## config.mk

```make
export PLATFORM = asap7
export DESIGN_NAME = pipeline_stall_controller_flat
export DESIGN_NICKNAME = d
export VERILOG_FILES = /design/src/rtl/pipeline_ctrl_pkg.sv /design/src/rtl/pipeline_stall_controller_if.sv /design/src/rtl/pipeline_stall_controller_load_use_detect.sv /design/src/rtl/pipeline_stall_controller.sv /design/src/flat_wrapper.sv
export SDC_FILE = /design/constraint.sdc
export NUM_CORES = 1
export LEC_CHECK = 0
export BUFFER_PORTS_ARGS = -buffer_cell BUFx4_ASAP7_75t_R
export CAP_MARGIN = 20
export CORE_AREA = 1.2 1.2 8.3 9.9
export CORNER = TC
export DETAILED_ROUTE_END_ITERATION = 8
export DIE_AREA = 0 0 9.5 11.1
export HOLD_SLACK_MARGIN = 10.0
export PLACE_DENSITY = 0.88
export SETUP_SLACK_MARGIN = 15.0
export SYNTH_ARGS = -nofsm -noshare
export SYNTH_HDL_FRONTEND = slang
export SYNTH_SLANG_ARGS = --single-unit
```

## constraint.sdc

```tcl
# times in ps, capacitances in fF
create_clock -name clk -period 423 [get_ports clk]
set_input_delay 126.9 -clock clk [delete_from_list [all_inputs] [get_ports clk]]
set_output_delay 126.9 -clock clk [all_outputs]
set_load 10 [all_outputs]
```

## src/rtl/pipeline_ctrl_pkg.sv

```systemverilog
`default_nettype none
// ============================================================================
// Module   : pipeline_ctrl_pkg
// Purpose  : Shared types and constants for the pipeline stall controller.
//            It holds the controller state encoding, the default register
//            address width, and a bundle of the five pipeline register
//            enables plus the two bubble flushes.
// Revision : 1.0 - initial release
// ============================================================================
package pipeline_ctrl_pkg;

    localparam int c_REG_ADDR_W_DEFAULT = 4;

    typedef enum logic [1:0] {
        RUN      = 2'd0,
        MEM_WAIT = 2'd1,
        HALTED   = 2'd2
    } state_t;

    typedef struct packed {
        logic en_pc;
        logic en_if_id;
        logic en_id_ex;
        logic en_ex_mem;
        logic en_mem_wb;
        logic flush_if_id;
        logic flush_id_ex;
    } ctrl_t;

    // Whole pipeline frozen: nothing loads, nothing flushes.
    localparam ctrl_t c_CTRL_FREEZE = '{default: 1'b0};

    // Normal advance of every stage.
    localparam ctrl_t c_CTRL_RUN = '{en_pc: 1'b1, en_if_id: 1'b1, en_id_ex: 1'b1,
                                     en_ex_mem: 1'b1, en_mem_wb: 1'b1,
                                     flush_if_id: 1'b0, flush_id_ex: 1'b0};

    // Taken branch: everything advances, both younger stages become bubbles.
    localparam ctrl_t c_CTRL_SQUASH = '{en_pc: 1'b1, en_if_id: 1'b1, en_id_ex: 1'b1,
                                        en_ex_mem: 1'b1, en_mem_wb: 1'b1,
                                        flush_if_id: 1'b1, flush_id_ex: 1'b1};

    // Load-use: PC and IF/ID hold, a bubble enters ID/EX, the back end drains.
    localparam ctrl_t c_CTRL_BUBBLE = '{en_pc: 1'b0, en_if_id: 1'b0, en_id_ex: 1'b1,
                                        en_ex_mem: 1'b1, en_mem_wb: 1'b1,
                                        flush_if_id: 1'b0, flush_id_ex: 1'b1};

endpackage
`default_nettype wire

```

## src/rtl/pipeline_stall_controller_if.sv

```systemverilog
`default_nettype none
// ============================================================================
// Module   : pipeline_stall_controller_if
// Purpose  : Hazard inputs gathered from the datapath and the resulting
//            pipeline register controls.
//   slave  : the stall controller (reads hazards, drives enables/flushes,
//            halted and stall_count).
//   master : the datapath side (drives hazards, reads controls).
// Revision : 1.0 - initial release
// ============================================================================
interface pipeline_stall_controller_if
    import pipeline_ctrl_pkg::*;
#(
    parameter int REG_ADDR_W = c_REG_ADDR_W_DEFAULT,
    parameter int CNT_W      = 32
);

    logic                  mem_req;
    logic                  id_ex_mem_read;
    logic [REG_ADDR_W-1:0] id_ex_rd;
    logic [REG_ADDR_W-1:0] if_id_rs1;
    logic [REG_ADDR_W-1:0] if_id_rs2;
    logic                  if_id_uses_rs1;
    logic                  if_id_uses_rs2;
    logic                  ex_branch_taken;
    logic                  wb_halt;

    logic                  en_pc;
    logic                  en_if_id;
    logic                  en_id_ex;
    logic                  en_ex_mem;
    logic                  en_mem_wb;
    logic                  flush_if_id;
    logic                  flush_id_ex;
    logic                  halted;
    logic [CNT_W-1:0]      stall_count;

    modport slave (
        input  mem_req, id_ex_mem_read, id_ex_rd, if_id_rs1, if_id_rs2,
               if_id_uses_rs1, if_id_uses_rs2, ex_branch_taken, wb_halt,
        output en_pc, en_if_id, en_id_ex, en_ex_mem, en_mem_wb,
               flush_if_id, flush_id_ex, halted, stall_count
    );

    modport master (
        output mem_req, id_ex_mem_read, id_ex_rd, if_id_rs1, if_id_rs2,
               if_id_uses_rs1, if_id_uses_rs2, ex_branch_taken, wb_halt,
        input  en_pc, en_if_id, en_id_ex, en_ex_mem, en_mem_wb,
               flush_if_id, flush_id_ex, halted, stall_count
    );

endinterface
`default_nettype wire

```

## src/rtl/pipeline_stall_controller_load_use_detect.sv

```systemverilog
`default_nettype none
// ============================================================================
// Module   : load_use_detect
// Purpose  : Combinational compare of a producing destination register
//            against the source registers of a consumer.
//   i_mem_read          producer is a load
//   i_rd                producer destination register
//   i_rs1 / i_rs2       consumer source registers
//   i_uses_rs1/_rs2     consumer actually reads that source
//   o_hazard            consumer depends on the load result
// Revision : 1.0 - initial release
// ============================================================================
module load_use_detect #(
    parameter int REG_ADDR_W = 4
) (
    input  wire logic                  i_mem_read,
    input  wire logic [REG_ADDR_W-1:0] i_rd,
    input  wire logic [REG_ADDR_W-1:0] i_rs1,
    input  wire logic [REG_ADDR_W-1:0] i_rs2,
    input  wire logic                  i_uses_rs1,
    input  wire logic                  i_uses_rs2,
    output logic                       o_hazard
);

    logic w_match_rs1;
    logic w_match_rs2;

    assign w_match_rs1 = i_uses_rs1 && (i_rs1 == i_rd);
    assign w_match_rs2 = i_uses_rs2 && (i_rs2 == i_rd);

    // Register 0 is hardwired to zero, so a write to it never creates a dependency.
    assign o_hazard = i_mem_read && (i_rd != '0) && (w_match_rs1 || w_match_rs2);

endmodule
`default_nettype wire

```

## src/rtl/pipeline_stall_controller.sv

```systemverilog
`default_nettype none
// ============================================================================
// Module   : pipeline_stall_controller
// Purpose  : Drives the PC, IF/ID, ID/EX, EX/MEM and MEM/WB register enables
//            and the IF/ID, ID/EX bubble flushes. Freezes for MEM_LAT cycles
//            per memory operation, inserts one bubble per load-use hazard,
//            squashes wrong-path work on a taken branch and halts on HALT.
//            Keeps a saturating stall-cycle counter.
//   clk    : rising-edge clock
//   reset  : asynchronous active-high reset
//   bus    : hazard inputs and control outputs (slave modport)
// Revision : 1.0 - initial release
// ============================================================================
module pipeline_stall_controller
    import pipeline_ctrl_pkg::*;
#(
    parameter int REG_ADDR_W = c_REG_ADDR_W_DEFAULT,
    parameter int MEM_LAT    = 2,
    parameter int CNT_W      = 32
) (
    input  wire logic                   clk,
    input  wire logic                   reset,
    pipeline_stall_controller_if.slave  bus
);

    localparam int c_WAIT_W = (MEM_LAT > 0) ? $clog2(MEM_LAT + 1) : 1;
    localparam logic [c_WAIT_W-1:0] c_LAT_M1 = c_WAIT_W'((MEM_LAT > 0) ? MEM_LAT - 1 : 0);

    state_t              r_state;
    state_t              w_state_next;
    logic [c_WAIT_W-1:0] r_cnt;
    logic [c_WAIT_W-1:0] w_cnt_next;
    logic [CNT_W-1:0]    r_stall_count;
    ctrl_t               w_ctrl;
    logic                w_halted;
    logic                w_hazard;
    logic                w_halt_detect;
    logic                w_stall_cycle;

    load_use_detect #(
        .REG_ADDR_W (REG_ADDR_W)
    ) u_load_use_detect (
        .i_mem_read (bus.id_ex_mem_read),
        .i_rd       (bus.id_ex_rd),
        .i_rs1      (bus.if_id_rs1),
        .i_rs2      (bus.if_id_rs2),
        .i_uses_rs1 (bus.if_id_uses_rs1),
        .i_uses_rs2 (bus.if_id_uses_rs2),
        .o_hazard   (w_hazard)
    );

    always_ff @(posedge clk or posedge reset) begin
        if (reset) begin
            r_state <= RUN;
            r_cnt   <= '0;
        end else begin
            r_state <= w_state_next;
            r_cnt   <= w_cnt_next;
        end
    end

    always_comb begin
        w_state_next = r_state;
        w_cnt_next   = r_cnt;
        w_ctrl       = c_CTRL_FREEZE;
        w_halted     = 1'b0;
        case (r_state)
            HALTED: begin
                w_halted = 1'b1;
            end
            default: begin
                if (bus.wb_halt) begin
                    w_state_next = HALTED;
                end else if ((r_state == MEM_WAIT) && (r_cnt != '0)) begin
                    w_cnt_next = r_cnt - 1'b1;
                end else if ((r_state == RUN) && bus.mem_req && (MEM_LAT > 0)) begin
                    // The entry cycle is itself the first stall cycle.
                    w_cnt_next   = c_LAT_M1;
                    w_state_next = MEM_WAIT;
                end else begin
                    // RUN without memory stall, or the MEM_WAIT release cycle
                    // (where mem_req belongs to the operation just finished).
                    w_state_next = RUN;
                    if (bus.ex_branch_taken) begin
                        w_ctrl = c_CTRL_SQUASH;
                    end else if (w_hazard) begin
                        w_ctrl = c_CTRL_BUBBLE;
                    end else begin
                        w_ctrl = c_CTRL_RUN;
                    end
                end
            end
        endcase
        if (reset) begin
            w_ctrl   = c_CTRL_FREEZE;
            w_halted = 1'b0;
        end
    end

    // The cycle that detects HALT freezes the pipe but is not a stall.
    assign w_halt_detect = (r_state != HALTED) && bus.wb_halt;
    assign w_stall_cycle = !w_ctrl.en_pc && (r_state != HALTED) && !w_halt_detect;

    always_ff @(posedge clk or posedge reset) begin
        if (reset) begin
            r_stall_count <= '0;
        end else if (w_stall_cycle && (r_stall_count != '1)) begin
            r_stall_count <= r_stall_count + 1'b1;
        end
    end

    assign bus.en_pc       = w_ctrl.en_pc;
    assign bus.en_if_id    = w_ctrl.en_if_id;
    assign bus.en_id_ex    = w_ctrl.en_id_ex;
    assign bus.en_ex_mem   = w_ctrl.en_ex_mem;
    assign bus.en_mem_wb   = w_ctrl.en_mem_wb;
    assign bus.flush_if_id = w_ctrl.flush_if_id;
    assign bus.flush_id_ex = w_ctrl.flush_id_ex;
    assign bus.halted      = w_halted;
    assign bus.stall_count = r_stall_count;

endmodule
`default_nettype wire

```

## src/flat_wrapper.sv

```systemverilog
// flat-port wrapper written by rule: the top's interface ports become plain ports
module pipeline_stall_controller_flat import pipeline_ctrl_pkg::*;
#(
    parameter int REG_ADDR_W = c_REG_ADDR_W_DEFAULT,
    parameter int MEM_LAT    = 2,
    parameter int CNT_W      = 32
)
  (clk, reset, bus_mem_req, bus_id_ex_mem_read, bus_id_ex_rd, bus_if_id_rs1, bus_if_id_rs2, bus_if_id_uses_rs1, bus_if_id_uses_rs2, bus_ex_branch_taken, bus_wb_halt, bus_en_pc, bus_en_if_id, bus_en_id_ex, bus_en_ex_mem, bus_en_mem_wb, bus_flush_if_id, bus_flush_id_ex, bus_halted, bus_stall_count);
  pipeline_stall_controller_if #(.REG_ADDR_W(REG_ADDR_W), .CNT_W(CNT_W)) bus_i ();
  input  wire logic clk;
  input  wire logic reset;
  input wire logic [$bits(bus_i.mem_req)-1:0] bus_mem_req;
  input wire logic [$bits(bus_i.id_ex_mem_read)-1:0] bus_id_ex_mem_read;
  input wire logic [$bits(bus_i.id_ex_rd)-1:0] bus_id_ex_rd;
  input wire logic [$bits(bus_i.if_id_rs1)-1:0] bus_if_id_rs1;
  input wire logic [$bits(bus_i.if_id_rs2)-1:0] bus_if_id_rs2;
  input wire logic [$bits(bus_i.if_id_uses_rs1)-1:0] bus_if_id_uses_rs1;
  input wire logic [$bits(bus_i.if_id_uses_rs2)-1:0] bus_if_id_uses_rs2;
  input wire logic [$bits(bus_i.ex_branch_taken)-1:0] bus_ex_branch_taken;
  input wire logic [$bits(bus_i.wb_halt)-1:0] bus_wb_halt;
  output wire logic [$bits(bus_i.en_pc)-1:0] bus_en_pc;
  output wire logic [$bits(bus_i.en_if_id)-1:0] bus_en_if_id;
  output wire logic [$bits(bus_i.en_id_ex)-1:0] bus_en_id_ex;
  output wire logic [$bits(bus_i.en_ex_mem)-1:0] bus_en_ex_mem;
  output wire logic [$bits(bus_i.en_mem_wb)-1:0] bus_en_mem_wb;
  output wire logic [$bits(bus_i.flush_if_id)-1:0] bus_flush_if_id;
  output wire logic [$bits(bus_i.flush_id_ex)-1:0] bus_flush_id_ex;
  output wire logic [$bits(bus_i.halted)-1:0] bus_halted;
  output wire logic [$bits(bus_i.stall_count)-1:0] bus_stall_count;
  assign bus_i.mem_req = bus_mem_req;
  assign bus_i.id_ex_mem_read = bus_id_ex_mem_read;
  assign bus_i.id_ex_rd = bus_id_ex_rd;
  assign bus_i.if_id_rs1 = bus_if_id_rs1;
  assign bus_i.if_id_rs2 = bus_if_id_rs2;
  assign bus_i.if_id_uses_rs1 = bus_if_id_uses_rs1;
  assign bus_i.if_id_uses_rs2 = bus_if_id_uses_rs2;
  assign bus_i.ex_branch_taken = bus_ex_branch_taken;
  assign bus_i.wb_halt = bus_wb_halt;
  assign bus_en_pc = bus_i.en_pc;
  assign bus_en_if_id = bus_i.en_if_id;
  assign bus_en_id_ex = bus_i.en_id_ex;
  assign bus_en_ex_mem = bus_i.en_ex_mem;
  assign bus_en_mem_wb = bus_i.en_mem_wb;
  assign bus_flush_if_id = bus_i.flush_if_id;
  assign bus_flush_id_ex = bus_i.flush_id_ex;
  assign bus_halted = bus_i.halted;
  assign bus_stall_count = bus_i.stall_count;
  pipeline_stall_controller #(.REG_ADDR_W(REG_ADDR_W), .MEM_LAT(MEM_LAT), .CNT_W(CNT_W)) u_core (.clk(clk), .reset(reset), .bus(bus_i));
endmodule
```

==> results.md, run 1 <==
* Final setup viols at 3
* Share of power burned in registers at 40.6%
* WP data arrival at approximately 310 ps
* Max Cap Viol at 0
* Worst skew pair latency at just over 50 ps
* Layout cell share with drive strength beyond 1 at 37.0%
* Crit path time final at roughly 440 ps
* CP max stage cell: OA211x2
* Gpl congestion at ~0.55
* CTS sink count at 36
* First-pass GRT wire length at ~1100 um
* Crit path max-delay family: compound AO/OA/AOI/OAI gates
* Slew @ Worst Pin at between 100 and 150 ps
* Main synth FF type: DFFASRHQNx1
* Core Area at 58.8 um^2
* Fin util at approximately three quarters
* Post-DP HPWL at ~500 um
* PwrDens at 6000 mW/mm^2
* Status: finished, violations left
* Yosys warnings at 1
* DR iter-0 viols at 60
* GRT overflow at 0
* Drt wl/cell at approximately 1.6 um
* Psw at 0.0000933 W
* Clk buf depth at 2
* Sw frac at a little over a third
* Clk_skew at a little under 5 ps
* Filler cell count in the final layout at 274
* Total track usage at ~7.6%
* Die ar. at around 110 um^2
* Pleak at approximately 41 nW
* Vias/cell at between 5 and 6
* WL final at between 600 and 700 um
* Mapped cell area at around 32 um^2
* Final worst-path cycle share at 103%
* Ports at 60
* Number of global-route vias before repair at roughly 2300
* Final ANT Viol Nets at 0
* Failing checks: setup timing
* Gate Count Post-Synth at 220
* Largest net degree at the start of global routing at 37
* Hold Vio Cnt, Final at 0
* Asr flop ratio synth at between 90% and 100%
* Clk slew on worst S/H paths at roughly 33 ps
* Root buffer cell: BUFx2
* HP Class: flop to flop
* Area Overhead vs Synth at 35.9%
* Crit path max fanout at 3
* Chip Width at approximately 9.5 um
* CP max stage delay at between 30 and 40 ps
* WS Path Type: input port to output pin
* Worst hold margin at roughly 57 ps
* Initial core utilization at approximately 54%
* VDD IR max at about 1.7 mV
* Post-CTS Hold Fix Bufs at 0
* Pint at 0.000167 W
* Max-slew violations at 0
* Pre-CTS setup slack at -30.8 ps
* Crit path cell chain: BUFx12f -> XNOR2x2 -> OA211x2 -> AND4x1 -> AO21x1 -> AOI22x1 -> BUFx6f
* Crit path required time at ~300 ps
* Multi-input gate area at between 15 and 20 um^2
* Synth cell count leaders: INVx1, DFFASRHQNx1, AND3x1
* Total number of vias at 2321
* Max Fclk at 2290 MHz
* First-pass DRT Iterations at 2
* Setup TNS at -40.4 ps
* Crit end category: output pin
* Area contributors post-synth: DFFASRHQNx1, XNOR2x1, XNOR2x2, INVx1, AND3x1
* Total CTS buffers at 5
* Register area share after synthesis at a little over two fifths
* Avg Inst Size Synth at between 0.1 and 0.15 um^2
* Most frequent cell after synthesis: INVx1
* H-tree levels at 2
* Post-synthesis cell type count at 31
* N_diodes at 0
* Setup WS post-layout at -13.6 ps
* CTS tree: built
* Slew margin rel. at 66.7%
* DRC violations left at 0
* RSZ-0062 raised after global routing: yes
* Area leader, netlist: DFFASRHQNx1
* Critical path startpoint category: input port
* Port bufs at just under 60
* Area share of the largest cell type after synthesis at about 43%
* Clk network pwr share at 27.8%
* Reg area at ~14 um^2
* Die height at ~11 um
* Logic pwr share at between 30% and 40%
* Final nets at 346
* Rows at 31
* CP bufs+invs at 2
* FF+latch count, synth at 36
-- final timing paths --
path / from / to / depth (start not counted) / slack (ps)
setup / recovery: bus_id_ex_rd[3] / bus_en_pc / 7 / -14
hold / removal: u_core.r_cnt[1]$_DFFE_PP0P_ / u_core.r_cnt[1]$_DFFE_PP0P_ / 1 / 57
setup reg to reg: u_core.bus.stall_count[0]$_DFFE_PP0P_ / u_core.bus.stall_count[27]$_DFFE_PP0P_ / 7 / 50
hold reg to reg: u_core.r_cnt[1]$_DFFE_PP0P_ / u_core.r_cnt[1]$_DFFE_PP0P_ / 1 / 57
max in group asynchronous: reset / u_core.bus.stall_count[15]$_DFFE_PP0P_ / 3 / 273
min in group asynchronous: reset / u_core.r_cnt[0]$_DFFE_PP0P_ / 3 / 115
-- layout by cell type (no fill, tap or decap) --
master       instances
AND4x1              12
OA222x2              1
BUFx4               47
AND5x2               1
INVx1               44
AO21x1               3
AND3x1              21
XNOR2x1             18
BUFx2                5
NAND2x1              2
AND3x2               1
BUFx4f               3
OR2x2                1
AND5x1               2
OA211x2              3
AO22x1               1
BUFx8                1
XNOR2x2             16
NOR3x2               1
OR4x1                8
BUFx3               13
BUFx10               2
AND2x2               3
INVx2                3
BUFx6f              10
BUFx12f              1
OR3x1                7
DFFASRHQNx1         36
AOI22x1              2
NOR2x1               8
OA21x2               3
AND4x2               3
OR5x2                1
OR5x1                3
AO21x2               2
TIEHIx1             36
AOI21x1              3
-- power by group through the flow --
stage / Combinational, W / Sequential (W) / Clock (W)
after floorplan: 0.0000575 / 0.000107 / 0
after global placement: 0.0000805 / 0.000108 / 0
after detailed placement: 0.0000812 / 0.000109 / 0
after CTS: 0.0000822 / 0.000106 / 0.0000728
after global routing: 0.0000846 / 0.000106 / 0.0000759
final: 0.0000821 / 0.000106 / 0.0000724
-- routing by layer --
| layer | vias to the layer above | global-route usage (%) | wire (um) |
|---|---|---|---|
| M4 | 28 | 3.66 | 75 |
| M1 | 876 | - | - |
| M6 | 0 | 0 | 0 |
| M5 | 0 | 2.14 | 17 |
| M7 | - | 0 | 0 |
| M3 | 160 | 17.0 | 338 |
| M2 | 1257 | 14.3 | 193 |
-- flip-flops by register name, summed over array words and instances, names as in the netlist --
name	cells
u_core.bus.stall_count	32
u_core.r_cnt	2
u_core.r_state	2
-- logic make-up after synthesis --
kind of cell / count (synthesis) / synth area share [%]
flip-flops: 36 / 42.8
other: 1 / 0.137
buffers and inverters: 57 / 9.28
XOR/XNOR: 34 / 17.9
AND/OR/NAND/NOR: 74 / 23.4
AO/OA/AOI/OAI: 18 / 6.45
-- area by class of cell --
cell class / count / share of cell area (%)
Inverter: 47 / 4.85
Tie cell: 36 / 3.63
Multi-Input combinational cell: 126 / 35.2
Sequential cell: 36 / 31.5
Tap cell: 62 / 4.17
Timing Repair Buffer: 74 / 18.5
Clock buffer: 8 / 2.19
-- stage by stage --
step                      total power [W]  area (um^2)  std cells
after floorplan                  0.000165         33.5        255
after global placement           0.000189         41.6        378
after detailed placement         0.000190         41.6        378
after CTS                        0.000261         43.3        389
after global routing             0.000267         43.3        389
final                            0.000260         43.3        389
-- repair_timing --
item / 4_1_cts / 5_1_grt
gates resized for setup: 21 / 2
setup buffers: 3 / 0
pin swaps: 8 / 6
endpoints found under the setup margin: 7 / 7
(Power assumes the default switching activity.)
==> run 2: changes to the inputs <==
--- a/config.mk
+++ b/config.mk
@@ -6,14 +6,14 @@
 export NUM_CORES = 1
 export LEC_CHECK = 0
 export BUFFER_PORTS_ARGS = -buffer_cell BUFx4_ASAP7_75t_R
-export CAP_MARGIN = 20
 export CORE_AREA = 1.2 1.2 8.3 9.9
 export CORNER = TC
 export DETAILED_ROUTE_END_ITERATION = 8
 export DIE_AREA = 0 0 9.5 11.1
-export HOLD_SLACK_MARGIN = 10.0
+export HOLD_SLACK_MARGIN = 15.0
 export PLACE_DENSITY = 0.88
 export SETUP_SLACK_MARGIN = 15.0
+export SKIP_LAST_GASP = 1
 export SYNTH_ARGS = -nofsm -noshare
 export SYNTH_HDL_FRONTEND = slang
 export SYNTH_SLANG_ARGS = --single-unit
==> run 2 against run 1 <==
  * The flow still finishes with violations (setup timing)
  * Non-clock buffer count is the same
  * Clock power barely moved
  * Critical path depth stayed put
  * First-iteration DRC count did not move
  * Maximum frequency hardly changed
  * Sequential power barely moved
  * Critical path type unchanged
==> results.md, run 2 (synthesized netlist as in run 1, its figures left out) <==
* Status: finished, violations left
* Failing checks: setup timing
* Gpl congestion at approximately 0.55
* Total number of vias at ~2300
* WP data arrival at between 300 and 400 ps
* Cell Count, Final, Fillers Out at about 390
* Setup WS post-layout at -13.2 ps
* Post-CTS Hold Fix Bufs at 0
* N_diodes at 0
* Clk slew on worst S/H paths at 34 ps
* Hold Vio Cnt, Final at 0
* Setup TNS at -38.6 ps
* Post-DP HPWL at between 400 and 500 um
* WS Path Type: input port to output pin
* WL final at about 630 um
* Psw at 0.0000933 W
* Logic pwr share at 31.6%
* First-pass GRT wire length at ~1100 um
* First-pass DRT Iterations at 2
* VDD IR max at around 1.7 mV
* Max Fclk at between 2000 and 2500 MHz
* Final worst-path cycle share at 103%
* Clk_skew at approximately 5 ps
* Crit path max-delay family: compound AO/OA/AOI/OAI gates
* PwrDens at between 5000 and 6000 mW/mm^2
* CP max stage delay at between 30 and 40 ps
* Worst skew pair latency at between 50 and 60 ps
* Sw frac at between 30% and 40%
* CP bufs+invs at 2
* Vias/cell at ~6.0
* CP max stage cell: OA211x2
* Layout cell share with drive strength beyond 1 at 37.0%
* Critical path startpoint category: input port
* Ports at 60
* Most common cell after layout, fill and taps aside: BUFx4
* HP Class: flop to flop
* DP Cell Count at around 380
* Total CTS buffers at 5
* Largest net degree at the start of global routing at 37
* CTS tree: built
* Core Area at approximately 60 um^2
* Crit path cell chain: BUFx12f -> XNOR2x2 -> OA211x2 -> AND4x1 -> AO21x1 -> AOI22x1 -> BUFx6f
* Area Overhead vs Synth at 35.9%
* Chip Width at roughly 9.5 um
* Clk buf depth at 2
* Final nets at about 350
* Die height at 11.1 um
* Final setup viols at 3
* Final ANT Viol Nets at 0
* Clk network pwr share at 27.8%
* Initial core utilization at 54.3%
* CTS sink count at 36
* Number of global-route vias before repair at 2344
* Max-slew violations at 0
* Drt wl/cell at 1.61 um
* Largest register FFs at 32
* RSZ-0062 raised after global routing: yes
* Crit path required time at slightly below 300 ps
* Port bufs at 59
* Crit path max fanout at 3
* DR iter-0 viols at 60
* DRC violations left at 0
* Crit path time final at roughly 440 ps
* Rows at 31
* H-tree levels at 2
* Pleak at about 41 nW
* GRT overflow at 0
* Crit end category: output pin
* Pint at 0.000167 W
* Max Cap Viol at 0
* Root buffer cell: BUFx2
* Slew @ Worst Pin at 106 ps
* Slew margin rel. at roughly two thirds
* Die ar. at 105 um^2
* Most frequent cells in the layout: BUFx4, INVx1, DFFASRHQNx1, TIEHIx1, AND3x1
* Total track usage at under 10%
* Share of power burned in registers at between 40% and 50%
## run 2: cell counts in the layout (fill, tap and decap cells not counted)
Identical to the previous run, type by type.
## run 2: path summary, 6_finish.rpt
path | slack (ps) | end | cells past startpoint | startpoint
worst max-delay path | -13 | bus_en_pc | 7 | bus_id_ex_rd[3]
worst min-delay path | 57 | u_core.r_cnt[1]$_DFFE_PP0P_ | 1 | u_core.r_cnt[1]$_DFFE_PP0P_
worst max register to register | 48 | u_core.bus.stall_count[13]$_DFFE_PP0P_ | 7 | u_core.bus.stall_count[8]$_DFFE_PP0P_
worst min register to register | 57 | u_core.r_cnt[1]$_DFFE_PP0P_ | 1 | u_core.r_cnt[1]$_DFFE_PP0P_
max in group asynchronous | 273 | u_core.bus.stall_count[15]$_DFFE_PP0P_ | 3 | reset
min in group asynchronous | 115 | u_core.r_cnt[0]$_DFFE_PP0P_ | 3 | reset
## run 2: timing repair
item,in CTS,in global routing
gates resized for setup,20,3
endpoints found under the setup margin,7,7
endpoints found under the hold margin,0,0
pin swaps,7,6
setup buffers,3,0
## run 2: layout make-up
| cell class | count | area [um^2] |
|---|---|---|
| Clock buffer | 8 | 0.948 |
| Fill cell | 271 | 15.4 |
| Inverter | 47 | 2.10 |
| Multi-Input combinational cell | 126 | 15.3 |
| Sequential cell | 36 | 13.6 |
| Tap cell | 62 | 1.81 |
| Tie cell | 36 | 1.57 |
| Timing Repair Buffer | 74 | 8.00 |
## run 2: through the flow
step	hold WS, ps	area, um^2	total power (W)	worst slack, ps	util [%]
final	57.1	43.3	0.000260	-13.2	73.7
after global routing	59.1	43.3	0.000267	-16.4	73.7
after CTS	57.6	43.3	0.000261	-12.6	73.6
after detailed placement	58.8	41.6	0.000190	-30.8	70.7
after global placement	57.6	41.6	0.000189	-28.2	70.7
after floorplan	55.8	33.5	0.000165	-35.3	-
## run 2: routing by layer
metal / track usage (%) / wire, um / vias to the layer above
M6: 0 / 0 / 0
M4: 3.66 / 74 / 28
M2: 14.2 / 194 / 1264
M1: - / - / 876
M5: 2.14 / 17 / 0
M7: 0 / 0 / -
M3: 16.9 / 341 / 166
## run 2: power groups by stage
| stage | logic [W] | clock network, W | registers [W] |
|---|---|---|---|
| 6_report | 0.0000821 | 0.0000723 | 0.000106 |
| 5_1_grt | 0.0000846 | 0.0000759 | 0.000106 |
| 4_1_cts | 0.0000822 | 0.0000728 | 0.000106 |
| 3_5_place_dp | 0.0000812 | 0 | 0.000109 |
| 3_3_place_gp | 0.0000805 | 0 | 0.000108 |
| 2_1_floorplan | 0.0000575 | 0 | 0.000107 |
==> run 3: changes to the inputs <==
--- a/config.mk
+++ b/config.mk
@@ -6,14 +6,18 @@
 export NUM_CORES = 1
 export LEC_CHECK = 0
 export BUFFER_PORTS_ARGS = -buffer_cell BUFx4_ASAP7_75t_R
-export CORE_AREA = 1.2 1.2 8.3 9.9
+export CAP_MARGIN = 5
+export CORE_AREA = 1.2 1.2 8 9.6
 export CORNER = TC
+export CTS_BUF_LIST = BUFx8_ASAP7_75t_R
 export DETAILED_ROUTE_END_ITERATION = 8
-export DIE_AREA = 0 0 9.5 11.1
+export DIE_AREA = 0 0 9.2 10.8
 export HOLD_SLACK_MARGIN = 15.0
-export PLACE_DENSITY = 0.88
+export PLACE_DENSITY = 0.89
 export SETUP_SLACK_MARGIN = 15.0
 export SKIP_LAST_GASP = 1
 export SYNTH_ARGS = -nofsm -noshare
 export SYNTH_HDL_FRONTEND = slang
+export SYNTH_HIERARCHICAL = 1
+export SYNTH_MINIMUM_KEEP_SIZE = 0
 export SYNTH_SLANG_ARGS = --single-unit
==> run 3 against run 2 <==
  * The flow still finishes with violations (setup timing)
  * Highest routed layer unchanged
  * Clock skew fell by 2.7 ps
  * Sequential cell count did not move
  * Count of clock-buffer cells in the layout fell by 2
  * Critical path type unchanged
  * Die area fell by 5.8%
  * Largest cell class is now sequential cells
  * Combinational power fell by 16%
==> results.md, run 3 <==
* Status: finished, violations left
* Failing checks: setup timing
* Hold Vio Cnt, Final at 0
* Clk buf depth at 2
* Total track usage at around 7.7%
* Yosys warnings at 34
* Gpl congestion at 0.555
* Max-slew violations at 0
* Filler cell count in the final layout at around 260
* Crit end category: output pin
* WP data arrival at 299 ps
* Number of global-route vias before repair at between 2000 and 2500
* CP max stage cell: AND5x1
* Port bufs at 59
* VDD IR max at 1.51 mV
* CTS tree: built
* Critical path startpoint category: input port
* Mapped cell area at between 20 and 30 um^2
* Most frequent cell after synthesis: INVx1
* Area leader, netlist: DFFASRHQNx1
* Largest register FFs at 32
* Final ANT Viol Nets at 0
* Crit path required time at about 300 ps
* Initial core utilization at ~54%
* Worst skew pair latency at between 40 and 50 ps
* First-pass GRT wire length at ~1000 um
* Clk slew on worst S/H paths at 14 ps
* Hold_sp: u_core/bus.stall_count[31]$_DFFE_PP0P_
* Synth cell count leaders: INVx1, DFFASRHQNx1, XNOR2x2
* FF+latch count, synth at 36
* H-tree levels at 2
* Area share of the largest cell type after synthesis at a little under half
* Avg Inst Size Synth at ~0.15 um^2
* Drt wl/cell at 1.65 um
* Setup WS post-layout at -3.26 ps
* Slew margin rel. at 64.7%
* Worst hold path depth at 1
* CP max stage delay at a little under 40 ps
* Total CTS buffers at 5
* CTS sink count at 36
* Reg2Reg Depth at 6
* R2r startpoint: u_core/bus.stall_count[1]$_DFFE_PP0P_
* Core Area at ~55 um^2
* Most common cell after layout, fill and taps aside: BUFx4
* Register area share after synthesis at a little under half
* Clk_skew at 2.23 ps
* Crit path cell chain: BUFx12f -> XNOR2x2 -> AND5x1 -> OA211x2 -> INVx2 -> OA21x2 -> BUFx6f
* Final worst-path cycle share at 101%
* DRC violations left at 0
* Fin util at about three quarters
* Critical path launch point: bus_id_ex_rd[3]
* PwrDens at ~6100 mW/mm^2
* Asr flop ratio synth at 100%
* N_diodes at 0
* Ports at 60
* Post-synthesis cell type count at 23
* Final nets at between 300 and 400
* First-pass DRT Iterations at 2
* Gate Count Post-Synth at roughly 200
* Post-DP HPWL at 463 um
* GRT overflow at 0
* WL final at between 500 and 600 um
* Final setup viols at 2
* DR iter-0 viols at 21
* RSZ-0062 raised after global routing: yes
* Area Overhead vs Synth at 39.2%
* Max Cap Viol at 0
* Crit path max fanout at 3
* Vias/cell at 5.91
* Most frequent cells in the layout: BUFx4, INVx1, DFFASRHQNx1, TIEHIx1, XNOR2x2
* Max Fclk at 2350 MHz
* Chip Width at around 9.2 um
* Reg2reg setup slack at approximately 67 ps
* Die ar. at around 99 um^2
* HP Class: flop to flop
* Die height at about 11 um
* Total number of vias at 2117
* Area contributors post-synth: DFFASRHQNx1, XNOR2x2, OR4x1, INVx1, OR5x1
* Pleak at approximately 31 nW
* Worst hold margin at between 50 and 60 ps
* Main synth FF type: DFFASRHQNx1
* Layout cell share with drive strength beyond 1 at between 40% and 50%
* WS Path Type: input port to output pin
* Largest net degree at the start of global routing at 37
* Slew @ Worst Pin at approximately 110 ps
* Root buffer cell: BUFx8
* Rows at 30
* Crit path time final at about 430 ps
## run 3: cell types whose count changed after synthesis, moves of 3 or more
| cell | delta |
|---|---|
| OR5x1 | +6 |
| INVx1 | -6 |
| AND3x1 | -17 |
| OR3x1 | +3 |
| XNOR2x1 | -12 |
| AND4x1 | -12 |
| NOR2x1 | -4 |
| OR2x2 | +3 |
| OAI21x1 | +6 |
| XNOR2x2 | +12 |
| OR4x1 | +10 |
| AND4x2 | -3 |
| AND2x2 | +4 |
## run 3: layout make-up
class	instances	area [um^2]	share of cell area [%]
Sequential cell	36	13.6	33.2
Multi-Input combinational cell	111	13.4	32.7
Timing Repair Buffer	68	7.76	18.9
Tap cell	60	1.75	4.26
Inverter	39	1.74	4.22
Tie cell	36	1.57	3.83
Clock buffer	6	1.05	2.56
Clock inverter	2	0.131	0.319
## run 3: final timing paths
check	end
max	bus_en_pc
min	u_core/bus.stall_count[31]$_DFFE_PP0P_
max in group asynchronous	u_core/bus.stall_count[30]$_DFFE_PP0P_
min reg2reg	u_core/bus.stall_count[31]$_DFFE_PP0P_
max reg2reg	u_core/bus.stall_count[19]$_DFFE_PP0P_
min in group asynchronous	u_core/bus.stall_count[31]$_DFFE_PP0P_
## run 3: logic make-up (layout without fill, tap and decap cells)
group | count (synthesis) | after routing | share of synthesized area [%]
and+or+nand+nor | 59 | 59 | 19.6
buffers and inverters | 48 | 115 | 8.10
DFF | 36 | 36 | 46.2
xor gates and xnor gates | 34 | 34 | 18.8
AOI/OAI and AO/OA | 18 | 18 | 7.16
other | 1 | 36 | 0.148
## run 3: per-stage QoR
step	setup WS, ps	instance area, um^2	power [W]	std cells	TNS, ps
floorplan	-52.8	31.2	0.000144	231	-142
global placement	-23.1	38.9	0.000163	348	-407
detailed placement	-25.6	38.9	0.000164	348	-483
CTS	-3.70	40.7	0.000248	357	-7.37
global route	-7.39	41.1	0.000255	358	-14.7
finish	-3.26	41.1	0.000249	358	-6.38
## run 3: layer usage
| layer | part of all wire [%] | global-route usage, % | vias to the layer above | routed length, um |
|---|---|---|---|---|
| M7 | 0 | 0 | - | 0 |
| M6 | 0 | 0 | 0 | 0 |
| M5 | 4.2 | 2.66 | 0 | 25 |
| M4 | 10 | 3.30 | 26 | 61 |
| M3 | 52 | 16.9 | 139 | 305 |
| M2 | 34 | 14.8 | 1153 | 200 |
| M1 | - | - | 799 | - |
## run 3: what timing repair did
action,in CTS,in global routing
resized for setup,22,5
endpoints found under the setup margin,4,3
pin swaps,13,6
hold buffers,0,0
setup buffers,1,1
## run 3: worst max-delay path, delay by kind of cell
family                    cells  cell delay [ps]
AOI/OAI and AO/OA             2               57
buffers and inverters         3               46
and+or+nand+nor               1               40
xor gates and xnor gates      1               27
## run 3: power breakdown
part / switching [W] / total [W] / internal [W]
registers: 0.00000775 / 0.0000957 / 0.0000879
logic: 0.0000405 / 0.0000688 / 0.0000283
clock network: 0.0000345 / 0.0000842 / 0.0000496
